==> config.mk <==
export PLATFORM = ihp-sg13g2
export DESIGN_NAME = frame_tx_sched
export DESIGN_NICKNAME = d
export VERILOG_FILES = /design/src/rtl/frame_tx_sched.sv
export SDC_FILE = /design/constraint.sdc
export NUM_CORES = 1
export LEC_CHECK = 0
export BUFFER_PORTS_ARGS = -buffer_cell sg13g2_buf_2
export CAP_MARGIN = 20
export CELL_PAD_IN_SITES_DETAIL_PLACEMENT = 1
export CELL_PAD_IN_SITES_GLOBAL_PLACEMENT = 1
export CORE_MARGIN = 24
export CORE_UTILIZATION = 42
export DETAILED_ROUTE_END_ITERATION = 12
export PLACE_DENSITY = 0.74
export SYNTH_ARGS = -nofsm -noshare
export SYNTH_HDL_FRONTEND = slang
export SYNTH_SLANG_ARGS = --single-unit
==> constraint.sdc <==
create_clock -name clk -period 1.6 [get_ports clk]
set_input_delay 0.16 -clock clk [delete_from_list [all_inputs] [get_ports clk]]
set_output_delay 0.16 -clock clk [all_outputs]
set_load 0.02 [all_outputs]
==> src/rtl/frame_tx_sched.sv <==
// Transmit frame scheduler: round-robin grant of two 24-bit payload sources, then serialises
// {HEADER, payload, CHK} LSB-first with a per-bit strobe. Optional FRAME_CNT_EN adds tx_frame_cnt.
module frame_tx_sched #(
    parameter logic [7:0]  HEADER   = 8'b1100_1100,
    parameter int unsigned BIT_DIV  = 5,
    parameter int unsigned GAP_BITS = 4
) (
    input  logic        clk,
    input  logic        rst_n,
    input  logic        req0,
    input  logic        req1,
    input  logic [23:0] data0,
    input  logic [23:0] data1,
    output logic        gnt0,
    output logic        gnt1,
    output logic        ser_o,
    output logic        bit_flag,
    output logic        busy,
`ifdef FRAME_CNT_EN
    output logic [15:0] tx_frame_cnt,
`endif
    output logic        frame_done
);

    localparam int unsigned DIV_W    = $clog2(BIT_DIV);
    localparam int unsigned GAP_LEN  = GAP_BITS * BIT_DIV;
    localparam int unsigned GAP_W    = (GAP_LEN > 1) ? $clog2(GAP_LEN) : 1;
    localparam int unsigned GAP_LASTI = (GAP_LEN == 0) ? 0 : GAP_LEN - 1;

    localparam logic [DIV_W-1:0] LAST_DIV = DIV_W'(BIT_DIV - 1);
    localparam logic [GAP_W-1:0] LAST_GAP = GAP_W'(GAP_LASTI);
    localparam logic [5:0]       LAST_BIT = 6'd39;

    typedef enum logic [1:0] {
        IDLE = 2'd0,
        SEND = 2'd1,
        GAP  = 2'd2
    } state_t;

    state_t           r_state;
    logic             r_gnt0;
    logic             r_gnt1;
    logic             r_ser;
    logic             r_bit_flag;
    logic             r_busy;
    logic             r_frame_done;
    logic             r_prefer1;
    logic [DIV_W-1:0] r_div_cnt;
    logic [5:0]       r_bit_cnt;
    logic [GAP_W-1:0] r_gap_cnt;
    logic [39:0]      r_shift;
`ifdef FRAME_CNT_EN
    logic [15:0]      r_frame_cnt;
`endif

    logic        w_pick0;
    logic        w_pick1;
    logic [23:0] w_payload;
    logic [9:0]  w_sum;
    logic [39:0] w_frame;

    // req1 wins when it is alone or when the pointer says it is its turn.
    always_comb begin
        w_pick1   = req1 & (~req0 | r_prefer1);
        w_pick0   = req0 & ~w_pick1;
        w_payload = w_pick1 ? data1 : data0;
        w_sum     = 10'(HEADER) + 10'(w_payload[23:16]) + 10'(w_payload[15:8])
                  + 10'(w_payload[7:0]);
        w_frame   = {HEADER, w_payload, w_sum[7:0]};
    end

    always_ff @(posedge clk) begin
        if (!rst_n) begin
            r_state      <= IDLE;
            r_gnt0       <= 1'b0;
            r_gnt1       <= 1'b0;
            r_ser        <= 1'b0;
            r_bit_flag   <= 1'b0;
            r_busy       <= 1'b0;
            r_frame_done <= 1'b0;
            r_prefer1    <= 1'b0;
            r_div_cnt    <= '0;
            r_bit_cnt    <= '0;
            r_gap_cnt    <= '0;
            r_shift      <= '0;
`ifdef FRAME_CNT_EN
            r_frame_cnt  <= '0;
`endif
        end else begin
            r_gnt0       <= 1'b0;
            r_gnt1       <= 1'b0;
            r_bit_flag   <= 1'b0;
            r_frame_done <= 1'b0;
            case (r_state)
                IDLE: begin
                    if (w_pick0 | w_pick1) begin
                        r_gnt0     <= w_pick0;
                        r_gnt1     <= w_pick1;
                        r_prefer1  <= w_pick0;
                        r_shift    <= w_frame;
                        r_ser      <= w_frame[0];
                        r_bit_flag <= 1'b1;
                        r_busy     <= 1'b1;
                        r_div_cnt  <= '0;
                        r_bit_cnt  <= '0;
                        r_state    <= SEND;
                    end
                end
                SEND: begin
                    if (r_div_cnt == LAST_DIV) begin
                        r_div_cnt <= '0;
                        if (r_bit_cnt == LAST_BIT) begin
                            r_frame_done <= 1'b1;
                            r_ser        <= 1'b0;
`ifdef FRAME_CNT_EN
                            r_frame_cnt  <= r_frame_cnt + 16'd1;
`endif
                            if (GAP_LEN == 0) begin
                                r_busy  <= 1'b0;
                                r_state <= IDLE;
                            end else begin
                                r_gap_cnt <= '0;
                                r_state   <= GAP;
                            end
                        end else begin
                            r_bit_cnt  <= r_bit_cnt + 6'd1;
                            r_shift    <= {1'b0, r_shift[39:1]};
                            r_ser      <= r_shift[1];
                            r_bit_flag <= 1'b1;
                        end
                    end else begin
                        r_div_cnt <= r_div_cnt + 1'b1;
                    end
                end
                GAP: begin
                    if (r_gap_cnt == LAST_GAP) begin
                        r_busy  <= 1'b0;
                        r_state <= IDLE;
                    end else begin
                        r_gap_cnt <= r_gap_cnt + 1'b1;
                    end
                end
                default: begin
                    r_busy  <= 1'b0;
                    r_ser   <= 1'b0;
                    r_state <= IDLE;
                end
            endcase
        end
    end

    assign gnt0       = r_gnt0;
    assign gnt1       = r_gnt1;
    assign ser_o      = r_ser;
    assign bit_flag   = r_bit_flag;
    assign busy       = r_busy;
    assign frame_done = r_frame_done;
`ifdef FRAME_CNT_EN
    assign tx_frame_cnt = r_frame_cnt;
`endif

endmodule
---- Yosys cells after proc, flatten, opt, wreduce, memory -nomap -nowiden ----
Index checks and enable logic that the tools add are counted.
operators by class
  add/subtract/negate cells ............... 6
  equal/unequal tests ..................... 11
  mux-type cells .......................... 33
  bitwise operators ....................... 8
  reductions and logical operators ........ 12
operators by type and width
  kind                 number
  $mux 40              3
  $pmux 40 s2          1
  $mux 24              1
  $mux 6               3
  $add 8x8->8          2
  $mux 5               3
  $ne 2x2->1 const B   6
  $pmux 6 s2           1
  $reduce_and 3->1     4
  $reduce_and 4->1     3
  $pmux 5 s2           1
  $mux 1               9
  $add 8x8->8 const A  1
  $mux 2               4
  $add 6x1->6 const B  1
  $eq 6x6->1 const B   1
  $mux 3               2
  $pmux 1 s3           2
  $pmux 2 s3           1
  $pmux 3 s2           1
  $add 5x1->5 const B  1
  $eq 5x5->1 const B   1
  $not 1->1            4
  $reduce_and 2->1     2
  9 further kinds      12
storage, ports and cells
  flip-flop bits (word level) ............. 63
  input port bits ......................... 52
  output and inout port bits .............. 6
  word-level logic and storage cells ...... 82

---- Logic depth before layout (Yosys ltp) ----
Gate-level depths: netlist (run 1).
  depth in word-level cells ............... 9
  mapped depth ............................ 12
  mapped depth without buffers ............ 10

---- Worst setup path before layout (run 1) ----
OpenSTA, ideal clock, no wires.
  path kind ............................... input to register
  start ................................... input port req0
  end ..................................... register r_shift[7]
  library setup time ...................... 124 ps
  arrival time ............................ 1498 ps
  required time ........................... 1476 ps
  slack ................................... -23 ps
  stages on the path ...................... 11
  path buffers ............................ 1
  cell sequence ........................... nor2b_2 -> buf_8 -> o21ai_1 -> nand4_1 -> a21oi_2 -> mux2_1 -> a221oi_1 -> xnor2_1 -> or3_1 -> mux2_1 -> a21oi_2
between the ends
  longest elaborated chain between the ends .. 9
  elaborated cells on any way between the ends .. 14
  those cells by class .................... add/sub: 3; eq/ne: 1; mux: 3; bitwise: 6; reduce/logical: 1
RTL lines
  element                    RTL line  RTL
  from (decl)                10        input logic req0,
  $not 1->1                  64        w_pick1 = req1 & (~req0 | r_prefer1);
  $or 1x1->1                 64
  $and 1x1->1                64
  $mux 24                    66        w_payload = w_pick1 ? data1 : data0;
  $add 8x8->8 (2 in series)  67        w_sum = 10'(HEADER) + 10'(w_payload[23:16]) + 10'(w_payload[15:8])
  $add 8x8->8                68        + 10'(w_payload[7:0]);
  $mux 40                    96        if (w_pick0 | w_pick1) begin
  $pmux 40 s2                94        case (r_state)
  to (signal assigned)       100       r_shift <= w_frame;
  to (signal assigned)       127       r_shift <= {1'b0, r_shift[39:1]};
  to (decl)                  51        logic [39:0] r_shift;
Several ways; a longest one is shown, not always the timed one. The select of a mux whose other input is x is not followed.
A chain may end at the register's enable or synchronous reset.

---- Worst setup path after layout (run 1) ----
  start ................................... register r_prefer1
  end ..................................... register r_shift[7]
between the ends
  longest elaborated chain between the ends .. 8
  elaborated cells on any way between the ends .. 13
  those cells by class .................... add/sub: 3; eq/ne: 1; mux: 3; bitwise: 5; reduce/logical: 1
RTL lines
  element                    RTL line  RTL
  from (decl)                47        logic r_prefer1;
  from (signal assigned)     99        r_prefer1 <= w_pick0;
  $or 1x1->1 (*)             64
  $and 1x1->1 (*)            64
  $mux 24                    66
  $add 8x8->8 (2 in series)  67
  $add 8x8->8                68
  $mux 40                    96
  $pmux 40 s2                94
Every way passes the cells marked *; elsewhere a longest branch is shown, timed or not. The select of a mux whose other input is x is not followed.

==> results of run 1 <==
[layout make-up]
class	instances	area, sq um
Fill cell	1229	7440
Multi-Input combinational cell	389	4120
Sequential cell	62	3040
Timing Repair Buffer	192	1610
Tie cell	62	450
Clock buffer	17	392
Inverter	15	87.1
Clock inverter	2	10.9
[sequential cells by signal, summed over array words and instances (netlist names)]
| register | flops |
|---|---|
| r_bit_cnt | 6 |
| r_state | 2 |
| r_gap_cnt | 5 |
| ser_o | 1 |
| r_div_cnt | 3 |
| bit_flag | 1 |
| r_prefer1 | 1 |
| gnt1 | 1 |
| r_shift | 39 |
| busy | 1 |
| gnt0 | 1 |
| frame_done | 1 |
[synthesized netlist by cell type (all sizes together)]
cell type	count	area (sq um)
nand3	21	191
mux2	24	437
tiehi	1	7.26
inv	15	87.1
nor3	19	180
nand4	4	43.5
or3	6	76.2
a22oi	37	401
buf	35	319
xor2	14	203
nand3b	2	25.4
nor2b	9	85.3
nand2	47	341
and3	3	38.1
a21oi	57	539
and2	11	99.8
nor2	55	399
and4	2	29.0
a221oi	6	87.1
nor4	6	76.2
xnor2	31	450
dfrbpq	62	3040
a21o	3	38.1
o21ai	24	218
nand2b	6	54.4
or2	2	18.1
[kinds of logic after synthesis]
family,count (synthesis)
multiplexers,24
AO/OA/AOI/OAI,127
XOR/XNOR,45
AND/OR/NAND/NOR,193
buffers and inverters,50
other,1
flip-flops,62
[path summary, 6_finish.rpt]
kind,to,slack [ns],cells after the start
max,r_shift[7]$_SDFFE_PN0P_,-0.21,12
min reg2reg,r_shift[23]$_SDFFE_PN0P_,0.30,2
max reg2reg,r_shift[7]$_SDFFE_PN0P_,-0.21,12
min,ser_o$_SDFFE_PN0P_,0.06,2
[power by group]
| part | switching, mW | internal [mW] | total [mW] |
|---|---|---|---|
| clock network | 0.452 | 0.756 | 1.21 |
| logic | 0.479 | 0.397 | 0.876 |
| registers | 0.0453 | 2.25 | 2.29 |
[repair_timing]
| item | 4_1_cts | 5_1_grt |
|---|---|---|
| hold endpoints to repair | 0 | 0 |
| gates resized for setup | 9 | 20 |
| pin swaps | 22 | 28 |
| setup buffers | 11 | 8 |
| endpoints found under the setup margin | 7 | 34 |
[stage by stage]
stage	power, mW	worst slack, ns	std cells	utilization [%]
after detailed placement	3.13	-0.275	707	53.0
final	4.38	-0.212	739	56.6
after global routing	4.59	-0.321	739	56.6
after CTS	4.38	-0.196	736	56.0
after global placement	3.10	-0.204	707	53.0
after floorplan	2.82	0.000975	563	-
[per-layer routing]
layer	share of wire (%)	GRT usage, %	wire length (microns)
Metal2	56	21.1	10600
Metal3	41	11.3	7750
Metal4	3.2	0.189	599
Metal5	0.037	0	7
==> reports/results.tsv, run 1 <==
stage	metric	value	unit
synthesis	syn_area_per_cell	14.9	sq um
synthesis	number of synthesized register bits	62	
floorplan	CORE AREA	0.0171	sq mm
sta	worst-margin pin slew	0.290	ns
global_route	Tot GR Track Use	7.85	%
run_status	failing checks	max-fanout violations, negative setup slack	
placed_design	port bufs	57	
placed_design	DP HPWL	15300	microns
placed_design	Cell Area, Placed	0.00908	sq mm
sta	RSZ-0062 raised after global routing	yes	
clocking	CTS tree	built	
clocking	CTS Sinks	62	
placed_design	GPL Wtd Cong	0.542	
detailed_routing	total wire length	18900	microns
floorplan	die area	0.0329	sq mm
sta	Clock Skews	0.00445	ns
final_layout	most common cell after layout, fill and taps aside	buf_1	
power	Leak	436	nW
synthesis	Simple-Gate Fraction of Synth Area	22.1	%
setup_path	worst-path fanout max	5	
final_layout	Syn-to-layout area delta	29.7	%
sta	fmax	552	MHz
global_route	GRT overflow	0	
synthesis	largest family of logic cells by synthesized area	simple AND/OR/NAND/NOR gates	
detailed_routing	Residual DRC	0	
setup_path	Critical Path Max Stage Delay	0.19	ns
final_layout	design area	0.00971	sq mm
setup_path	CP Data Arrival Time	2.02	ns
global_route	number of global-route vias before repair	4498	
synthesis	Synth cell types	35	
setup_path	CP cell instances	nor2b_2, buf_2, o21ai_1, buf_1, a22oi_1, a21oi_2, mux2_1, a221oi_1, xnor2_1, or3_1, mux2_1, a21oi_2	
setup_path	CP Data Required Time	1.81	ns
clocking	cts hold-fix bufs	0	
final_layout	layout cell share with drive strength beyond 1	16.6	%
worst_hold_path	hold wc startpoint	rst_n	
synthesis	part of the Yosys area used for sequential elements	40.6	%
power	Cell Pwr Density	451	mW/mm^2
sta	Final Hold Fails	0	
floorplan	Tapcell Cnt	0	
setup_path	Slowest-stage cell, CP	dfrbpq_2	
synthesis	complex-gate fraction of the synthesized area	17.2	%
floorplan	Initial Util	43.6	%
power	worst-case vdd ir drop	5270	uV
sta	Final Worst Setup Slack	-0.212	ns
synthesis	XOR/XNOR Fraction of Synth Area	8.73	%
detailed_routing	Routed WL per cell	25.6	microns
worst_hold_path	Hold WC Path Type	in -> reg	
setup_path	Buf/Inv on CP	2	
global_route	initial antenna violation count	0	
clocking	number of CTS-inserted buffers	17	
detailed_routing	routed vias	4265	
synthesis	post-synthesis mux area share	5.84	%
clocking	CTS clk-pin slew, worst paths	0.03	ns
setup_path	reg-to-reg startpoint	r_prefer1$_SDFFE_PN0P_	
clocking	root buffer cell	buf_4	
sta	Final Cycle Share	113	%
synthesis	Syn Inst Count	502	
detailed_routing	Antenna Nets Post-Route	0	
final_layout	Final nets	791	
floorplan	Std-Cell Rows	34	
sta	setup violators final	4	
clocking	clock latency on the worst-skew pair	0.33	ns
clocking	Clock Path Buffers	2	
setup_path	CP Launch Type	flop	
floorplan	# IOs	58	
sta	pins over their fanout limit	1	
synthesis	mapped cell area	0.00748	sq mm
global_route	first-pass GRT wire length	29800	microns
global_route	largest net degree at the start of global routing	17	
final_layout	n_diodes	0	
final_layout	most frequent cells in the layout	buf_1 (110), buf_2 (75), tiehi (62)	
floorplan	Die Wd	181	microns
setup_path	kind of critical path	reg -> reg	
sta	crit path time final	1.81	ns
sta	setup TNS	-0.600	ns
detailed_routing	First-pass DRT Iterations	4	
sta	Min Hold Slack	0.0555	ns
synthesis	Yosys warning count	1	
floorplan	die height	181	microns
sta	Final Max Slew Viols	0	
sta	max_slew headroom	88.4	%
setup_path	Critical Path Start	r_prefer1$_SDFFE_PN0P_	
run_status	run status	finished, violations left	
clocking	H-tree depth	4	
detailed_routing	DR vias/cell	5.77	
detailed_routing	DR iter-0 viols	226	
setup_path	Top delay family on crit path	compound AO/OA/AOI/OAI gates	
run	Max Cap Violations	0	
setup_path	CP endpoint kind	flop	
Power figures use the tool's default switching activity.
==> inputs of run 2 (changes only) <==
--- a/config.mk
+++ b/config.mk
@@ -12,7 +12,8 @@
 export CORE_MARGIN = 24
 export CORE_UTILIZATION = 42
 export DETAILED_ROUTE_END_ITERATION = 12
-export PLACE_DENSITY = 0.74
+export PLACE_DENSITY = 0.77
+export SKIP_LAST_GASP = 1
 export SYNTH_ARGS = -nofsm -noshare
 export SYNTH_HDL_FRONTEND = slang
 export SYNTH_SLANG_ARGS = --single-unit
==> run 2 against run 1 <==
  * The run still ends with max-fanout violations, negative setup slack unresolved
  * Global-route usage barely moved
  * Worst hold slack better by 0.0036 ns
  * Sequential power about the same
  * Worst setup slack got worse by 0.066 ns
  * Clock skew hardly changed
  * Power rose by 1.3%
  * Sequential share of layout area down 0.65 points
  * Critical path depth decreased by 1
  * Cell area is 2.1% higher
  * Routed wire length increased by 7.5%
  * Utilization increased by 1.2 points
  * Largest power group unchanged
  * Highest routed layer is now Metal4
==> reports/results.tsv, run 2 (synthesized netlist as in run 1, its figures left out) <==
stage	metric	value	unit
floorplan	CORE AREA	0.0171	sq mm
sta	Clock Skews	0.00477	ns
setup_path	Top delay family on crit path	compound AO/OA/AOI/OAI gates	
run_status	failing checks	max-fanout violations, negative setup slack	
global_route	first-pass GRT wire length	29900	microns
placed_design	Cell Area, Placed	0.00916	sq mm
setup_path	kind of critical path	reg -> reg	
sta	RSZ-0062 raised after global routing	yes	
setup_path	CP cell instances	nor2b_2, buf_1, o21ai_1, nand4_1, a21oi_2, mux2_1, a221oi_1, xnor2_1, nand4_1, and3_1, a21oi_2	
run_status	run status	finished, violations left	
setup_path	CP Launch Type	flop	
final_layout	Syn-to-layout area delta	32.4	%
floorplan	Initial Util	43.6	%
placed_design	port bufs	57	
detailed_routing	DRT Metal2 WL	11100	microns
detailed_routing	total wire length	20400	microns
clocking	Clock Path Buffers	2	
detailed_routing	DR vias/cell	5.91	
worst_hold_path	WHS Path Cells	2	
floorplan	die area	0.0329	sq mm
floorplan	Std-Cell Rows	34	
setup_path	CP endpoint kind	flop	
detailed_routing	Residual DRC	0	
placed_design	DP HPWL	15300	microns
sta	pins over their fanout limit	1	
sta	Final Worst Setup Slack	-0.277	ns
final_layout	design area	0.00991	sq mm
placed_design	Inst Count DP	712	
run	Max Cap Violations	0	
floorplan	# IOs	58	
setup_path	Buf/Inv on CP	1	
sta	worst-margin pin slew	0.286	ns
setup_path	Slowest-stage cell, CP	dfrbpq_2	
detailed_routing	Routed WL per cell	26.8	microns
global_route	number of global-route vias before repair	4536	
global_route	largest net degree at the start of global routing	17	
final_layout	Biggest register	r_shift	
clocking	number of CTS-inserted buffers	17	
final_layout	most common cell after layout, fill and taps aside	buf_1	
clocking	clock latency on the worst-skew pair	0.33	ns
detailed_routing	routed vias	4499	
final_layout	max FFs per register	39	
detailed_routing	First-pass DRT Iterations	4	
clocking	cts hold-fix bufs	0	
setup_path	Worst path depth	11	
final_layout	layout cell share with drive strength beyond 1	17.1	%
placed_design	GPL Wtd Cong	0.539	
sta	fmax	533	MHz
final_layout	n_diodes	0	
detailed_routing	DR iter-0 viols	264	
setup_path	Critical Path Max Stage Delay	0.21	ns
sta	crit path time final	1.88	ns
final_layout	most frequent cells in the layout	buf_1 (128), buf_2 (77), tiehi (62)	
final_layout	Post-Layout Cell Count	761	
floorplan	die height	181	microns
setup_path	R2R cell count	11	
final_layout	top flop regs	r_shift (39), r_bit_cnt (6), r_gap_cnt (5)	
setup_path	CP Data Arrival Time	2.08	ns
worst_hold_path	Hold WC Path Type	in -> reg	
power	Clock power frac	27.7	%
power	Final Power	4.43	mW
power	Leak	424	nW
clocking	CTS Sinks	62	
sta	Final Hold Fails	0	
sta	max_slew headroom	88.6	%
power	register share of total power	51.7	%
setup_path	CP Data Required Time	1.80	ns
sta	Final Max Slew Viols	0	
clocking	CTS tree	built	
floorplan	Tapcell Cnt	0	
sta	setup violators final	5	
global_route	Tot GR Track Use	7.87	%
sta	Final Cycle Share	117	%
setup_path	worst-path fanout max	6	
final_layout	Final nets	813	
power	combinational power share	20.6	%
global_route	initial antenna violation count	0	
power	Cell Pwr Density	447	mW/mm^2
floorplan	Die Wd	181	microns
clocking	H-tree depth	4	
power	Internal	3.41	mW
detailed_routing	top layer in use	Metal4	
clocking	root buffer cell	buf_4	
power	Switching Fraction	23.0	%
detailed_routing	Metal3 routed WL	8100	microns
power	worst-case vdd ir drop	6000	uV
power	Net Sw Power	1.02	mW
detailed_routing	Metal4 Routed Length	1170	microns
clocking	CTS clk-pin slew, worst paths	0.04	ns
detailed_routing	Antenna Nets Post-Route	0	
placed_design	Place WS	-0.290	ns
global_route	GRT overflow	0	
## run 2: metal layers
layer | track usage [%] | vias up
Metal1 | - | 2266
Metal2 | 20.5 | 2067
Metal3 | 11.8 | 166
Metal4 | 0.229 | 0
Metal5 | 0 | -
## run 2: area by class of cell
type,count,area (sq um)
clock inverters,2,10.9
fillers,1232,7240
flip-flops and latches,62,3040
repair buffers,214,1800
clock buffers,17,392
tie cells,62,450
multi-input cells,389,4130
inverters,15,87.1
## run 2: stage by stage
step | hold slack (ns) | utilization, % | TNS, ns
floorplan | 0.248 | - | 0
global placement | 0.288 | 53.4 | -0.324
detailed placement | 0.295 | 53.4 | -1.44
CTS | 0.0486 | 56.9 | -0.315
global route | 0.0569 | 57.8 | -1.44
finish | 0.0592 | 57.8 | -0.767
## run 2: final timing paths
check                            from                        to  slack (ns)
max            r_prefer1$_SDFFE_PN0P_   r_shift[7]$_SDFFE_PN0P_       -0.28
min reg2reg  r_shift[28]$_SDFFE_PN0P_  r_shift[28]$_SDFFE_PN0P_        0.30
min                             rst_n        ser_o$_SDFFE_PN0P_        0.06
max reg2reg    r_prefer1$_SDFFE_PN0P_   r_shift[7]$_SDFFE_PN0P_       -0.28
## run 2: power groups by stage
| stage | Clock, mW | Combinational, mW | Sequential (mW) |
|---|---|---|---|
| floorplan | 0 | 0.527 | 2.30 |
| global placement | 0 | 0.795 | 2.31 |
| detailed placement | 0 | 0.828 | 2.31 |
| CTS | 1.26 | 0.863 | 2.29 |
| global route | 1.34 | 1.00 | 2.30 |
| finish | 1.23 | 0.914 | 2.29 |
## run 2: worst register-to-register path: cells and delay by family (launching register included)
| family | cells | stage delay [ns] |
|---|---|---|
| xor gates and xnor gates | 1 | 0.21 |
| DFF | 1 | 0.21 |
| buffers and inverters | 1 | 0.08 |
| and+or+nand+nor | 4 | 0.52 |
| muxes | 1 | 0.20 |
| AOI/OAI and AO/OA | 4 | 0.53 |
## run 2: timing repair
action / CTS / global route
setup buffers: 20 / 13
pin swaps: 32 / 19
endpoints found under the setup margin: 12 / 18
resized for setup: 18 / 9
==> inputs of run 3 (changes only) <==
--- a/config.mk
+++ b/config.mk
@@ -12,7 +12,7 @@
 export CORE_MARGIN = 24
 export CORE_UTILIZATION = 42
 export DETAILED_ROUTE_END_ITERATION = 12
-export PLACE_DENSITY = 0.77
+export PLACE_DENSITY = 0.83
 export SKIP_LAST_GASP = 1
 export SYNTH_ARGS = -nofsm -noshare
 export SYNTH_HDL_FRONTEND = slang
==> run 3 against run 2 <==
  * The run still ends with max-fanout violations, negative setup slack unresolved
  * Clock skew shrank 0.00078 ns
  * Cell count shrank 1.7%
  * Combinational power about the same
  * Largest power group unchanged
  * Highest routed layer is now Metal5
  * Register-to-register slack got worse by 0.097 ns
==> reports/results.tsv, run 3 (synthesized netlist as in run 1, its figures left out) <==
stage	metric	value	unit
run_status	run status	finished, violations left	
run_status	failing checks	max-fanout violations, negative setup slack	
sta	fmax	506	MHz
setup_path	worst-path fanout max	5	
final_layout	most common cell after layout, fill and taps aside	buf_1	
power	register share of total power	52.1	%
setup_path	CP cell instances	nor2b_2, buf_8, buf_1, o21ai_1, buf_1, buf_1, and4_1, o21ai_1, buf_1, nand3_1, nand2_1, nor3_2, mux2_1, a21oi_2	
setup_path	Critical Path Max Stage Delay	0.21	ns
final_layout	n_diodes	0	
sta	Clock Skews	0.00399	ns
power	Final Power	4.40	mW
global_route	busiest grt layer	Metal2	
detailed_routing	DR iter-0 viols	251	
floorplan	Std-Cell Rows	34	
sta	crit path time final	1.97	ns
clocking	cts hold-fix bufs	0	
global_route	grt Metal3 use	12.0	%
global_route	GRT overflow	0	
final_layout	Syn-to-layout area delta	31.8	%
detailed_routing	DR vias/cell	5.87	
final_layout	Final nets	800	
setup_path	Slowest-stage cell, CP	mux2_1	
power	Switching Fraction	22.4	%
sta	Final Hold Fails	0	
setup_path	CP Data Required Time	1.80	ns
sta	max_slew headroom	89.3	%
detailed_routing	Residual DRC	0	
detailed_routing	Antenna Nets Post-Route	0	
global_route	Tot GR Track Use	7.94	%
setup_path	CP Launch Type	flop	
floorplan	die area	0.0329	sq mm
setup_path	FF-to-FF End	r_shift[7]$_SDFFE_PN0P_	
power	Internal	3.41	mW
detailed_routing	routed vias	4393	
setup_path	internal reg-to-reg setup slack	-0.37	ns
clocking	CTS Sinks	62	
worst_hold_path	hold wc startpoint	rst_n	
setup_path	CP endpoint kind	flop	
global_route	Global Route Metal2 Usage	20.6	%
setup_path	R2R cell count	14	
sta	pins over their fanout limit	1	
floorplan	Tapcell Cnt	0	
clocking	root buffer cell	buf_4	
sta	Final Worst Setup Slack	-0.374	ns
placed_design	port bufs	57	
worst_hold_path	Hold WC Path Type	in -> reg	
clocking	H-tree depth	4	
sta	RSZ-0062 raised after global routing	yes	
final_layout	Biggest register	r_shift	
detailed_routing	Routed WL per cell	26.6	microns
clocking	Clock Path Buffers	2	
setup_path	CP Data Arrival Time	2.18	ns
worst_hold_path	WHS Path Cells	2	
placed_design	GPL Wtd Cong	0.532	
clocking	CTS tree	built	
clocking	clock latency on the worst-skew pair	0.33	ns
floorplan	Initial Util	43.6	%
floorplan	Die Wd	181	microns
floorplan	die height	181	microns
clocking	CTS clk-pin slew, worst paths	0.03	ns
detailed_routing	First-pass DRT Iterations	4	
final_layout	layout cell share with drive strength beyond 1	16.8	%
clocking	number of CTS-inserted buffers	17	
placed_design	Inst Count DP	707	
floorplan	# IOs	58	
power	Cell Pwr Density	446	mW/mm^2
worst_hold_path	Worst Hold End	ser_o$_SDFFE_PN0P_	
global_route	initial antenna violation count	0	
global_route	first-pass GRT wire length	30200	microns
global_route	grt Metal4 use	0.202	%
run	Max Cap Violations	0	
final_layout	Post-Layout Cell Count	748	
sta	Final Max Slew Viols	0	
setup_path	most frequent CP cell	buf_1	
setup_path	kind of critical path	reg -> reg	
final_layout	top flop regs	r_shift (39), r_bit_cnt (6), r_gap_cnt (5)	
placed_design	Place WS	-0.299	ns
power	worst-case vdd ir drop	5560	uV
global_route	largest net degree at the start of global routing	17	
sta	setup violators final	4	
power	combinational power share	20.8	%
power	Clock power frac	27.1	%
power	Net Sw Power	0.987	mW
placed_design	DP HPWL	15800	microns
global_route	number of global-route vias before repair	4571	
sta	Final Cycle Share	123	%
power	Leak	423	nW
sta	worst-margin pin slew	0.268	ns
final_layout	Layout Utilization	57.5	%
setup_path	reg-to-reg startpoint	r_prefer1$_SDFFE_PN0P_	
final_layout	most frequent cells in the layout	buf_1 (118), buf_2 (72), tiehi (62)	
detailed_routing	total wire length	19900	microns
final_layout	max FFs per register	39	
floorplan	CORE AREA	0.0171	sq mm
[run 3: final cells by class]
| cell class | count | area, sq um |
|---|---|---|
| Clock inverter | 2 | 10.9 |
| Fill cell | 1237 | 7290 |
| Inverter | 15 | 87.1 |
| Clock buffer | 17 | 392 |
| Tie cell | 62 | 450 |
| Sequential cell | 62 | 3040 |
| Multi-Input combinational cell | 389 | 4120 |
| Timing Repair Buffer | 201 | 1760 |
[run 3: worst max-delay path by stage]
stage	slack [ns]	start	endpoint	cells after the start
3_3_place_gp	-0.16	req0	r_shift[7]$_SDFFE_PN0P_	12
2_1_floorplan	0.001	req1	r_shift[7]$_SDFFE_PN0P_	12
5_1_grt	-0.48	r_prefer1$_SDFFE_PN0P_	r_shift[7]$_SDFFE_PN0P_	14
3_5_place_dp	-0.30	req0	r_shift[7]$_SDFFE_PN0P_	12
6_report	-0.37	r_prefer1$_SDFFE_PN0P_	r_shift[7]$_SDFFE_PN0P_	14
4_1_cts	-0.21	r_prefer1$_SDFFE_PN0P_	r_shift[7]$_SDFFE_PN0P_	11
[run 3: critical path: cells and delay by family (launching register included)]
family	cells	cell delay, ns
simple gates	5	0.54
buf+inv	5	0.50
compound gates	3	0.40
mux	1	0.21
flops	1	0.20
[run 3: power by group through the flow]
stage | clock (mW) | sequential (mW) | combinational, mW
6_report | 1.19 | 2.29 | 0.915
5_1_grt | 1.30 | 2.30 | 1.00
4_1_cts | 1.22 | 2.29 | 0.863
3_5_place_dp | 0 | 2.31 | 0.835
3_3_place_gp | 0 | 2.31 | 0.788
2_1_floorplan | 0 | 2.30 | 0.527
[run 3: per-layer routing]
metal,vias to the layer above,wire [microns]
Metal1,2236,-
Metal5,-,32
Metal3,120,8130
Metal4,2,934
Metal2,2035,10800
[run 3: timing repair]
item,4_1_cts,5_1_grt
resized for setup,13,18
endpoints found under the setup margin,4,35
gates cloned,0,0
pin swaps,19,27
setup buffers,10,13
[run 3: metrics by stage]
| stage | instance area, sq um | hold WS (ns) | setup TNS [ns] |
|---|---|---|---|
| after global routing | 9860 | 0.0491 | -1.73 |
| after detailed placement | 9130 | 0.297 | -0.838 |
| after floorplan | 7930 | 0.248 | 0 |
| after CTS | 9670 | 0.0470 | -0.475 |
| after global placement | 9130 | 0.290 | -0.463 |
| final | 9860 | 0.0641 | -1.12 |
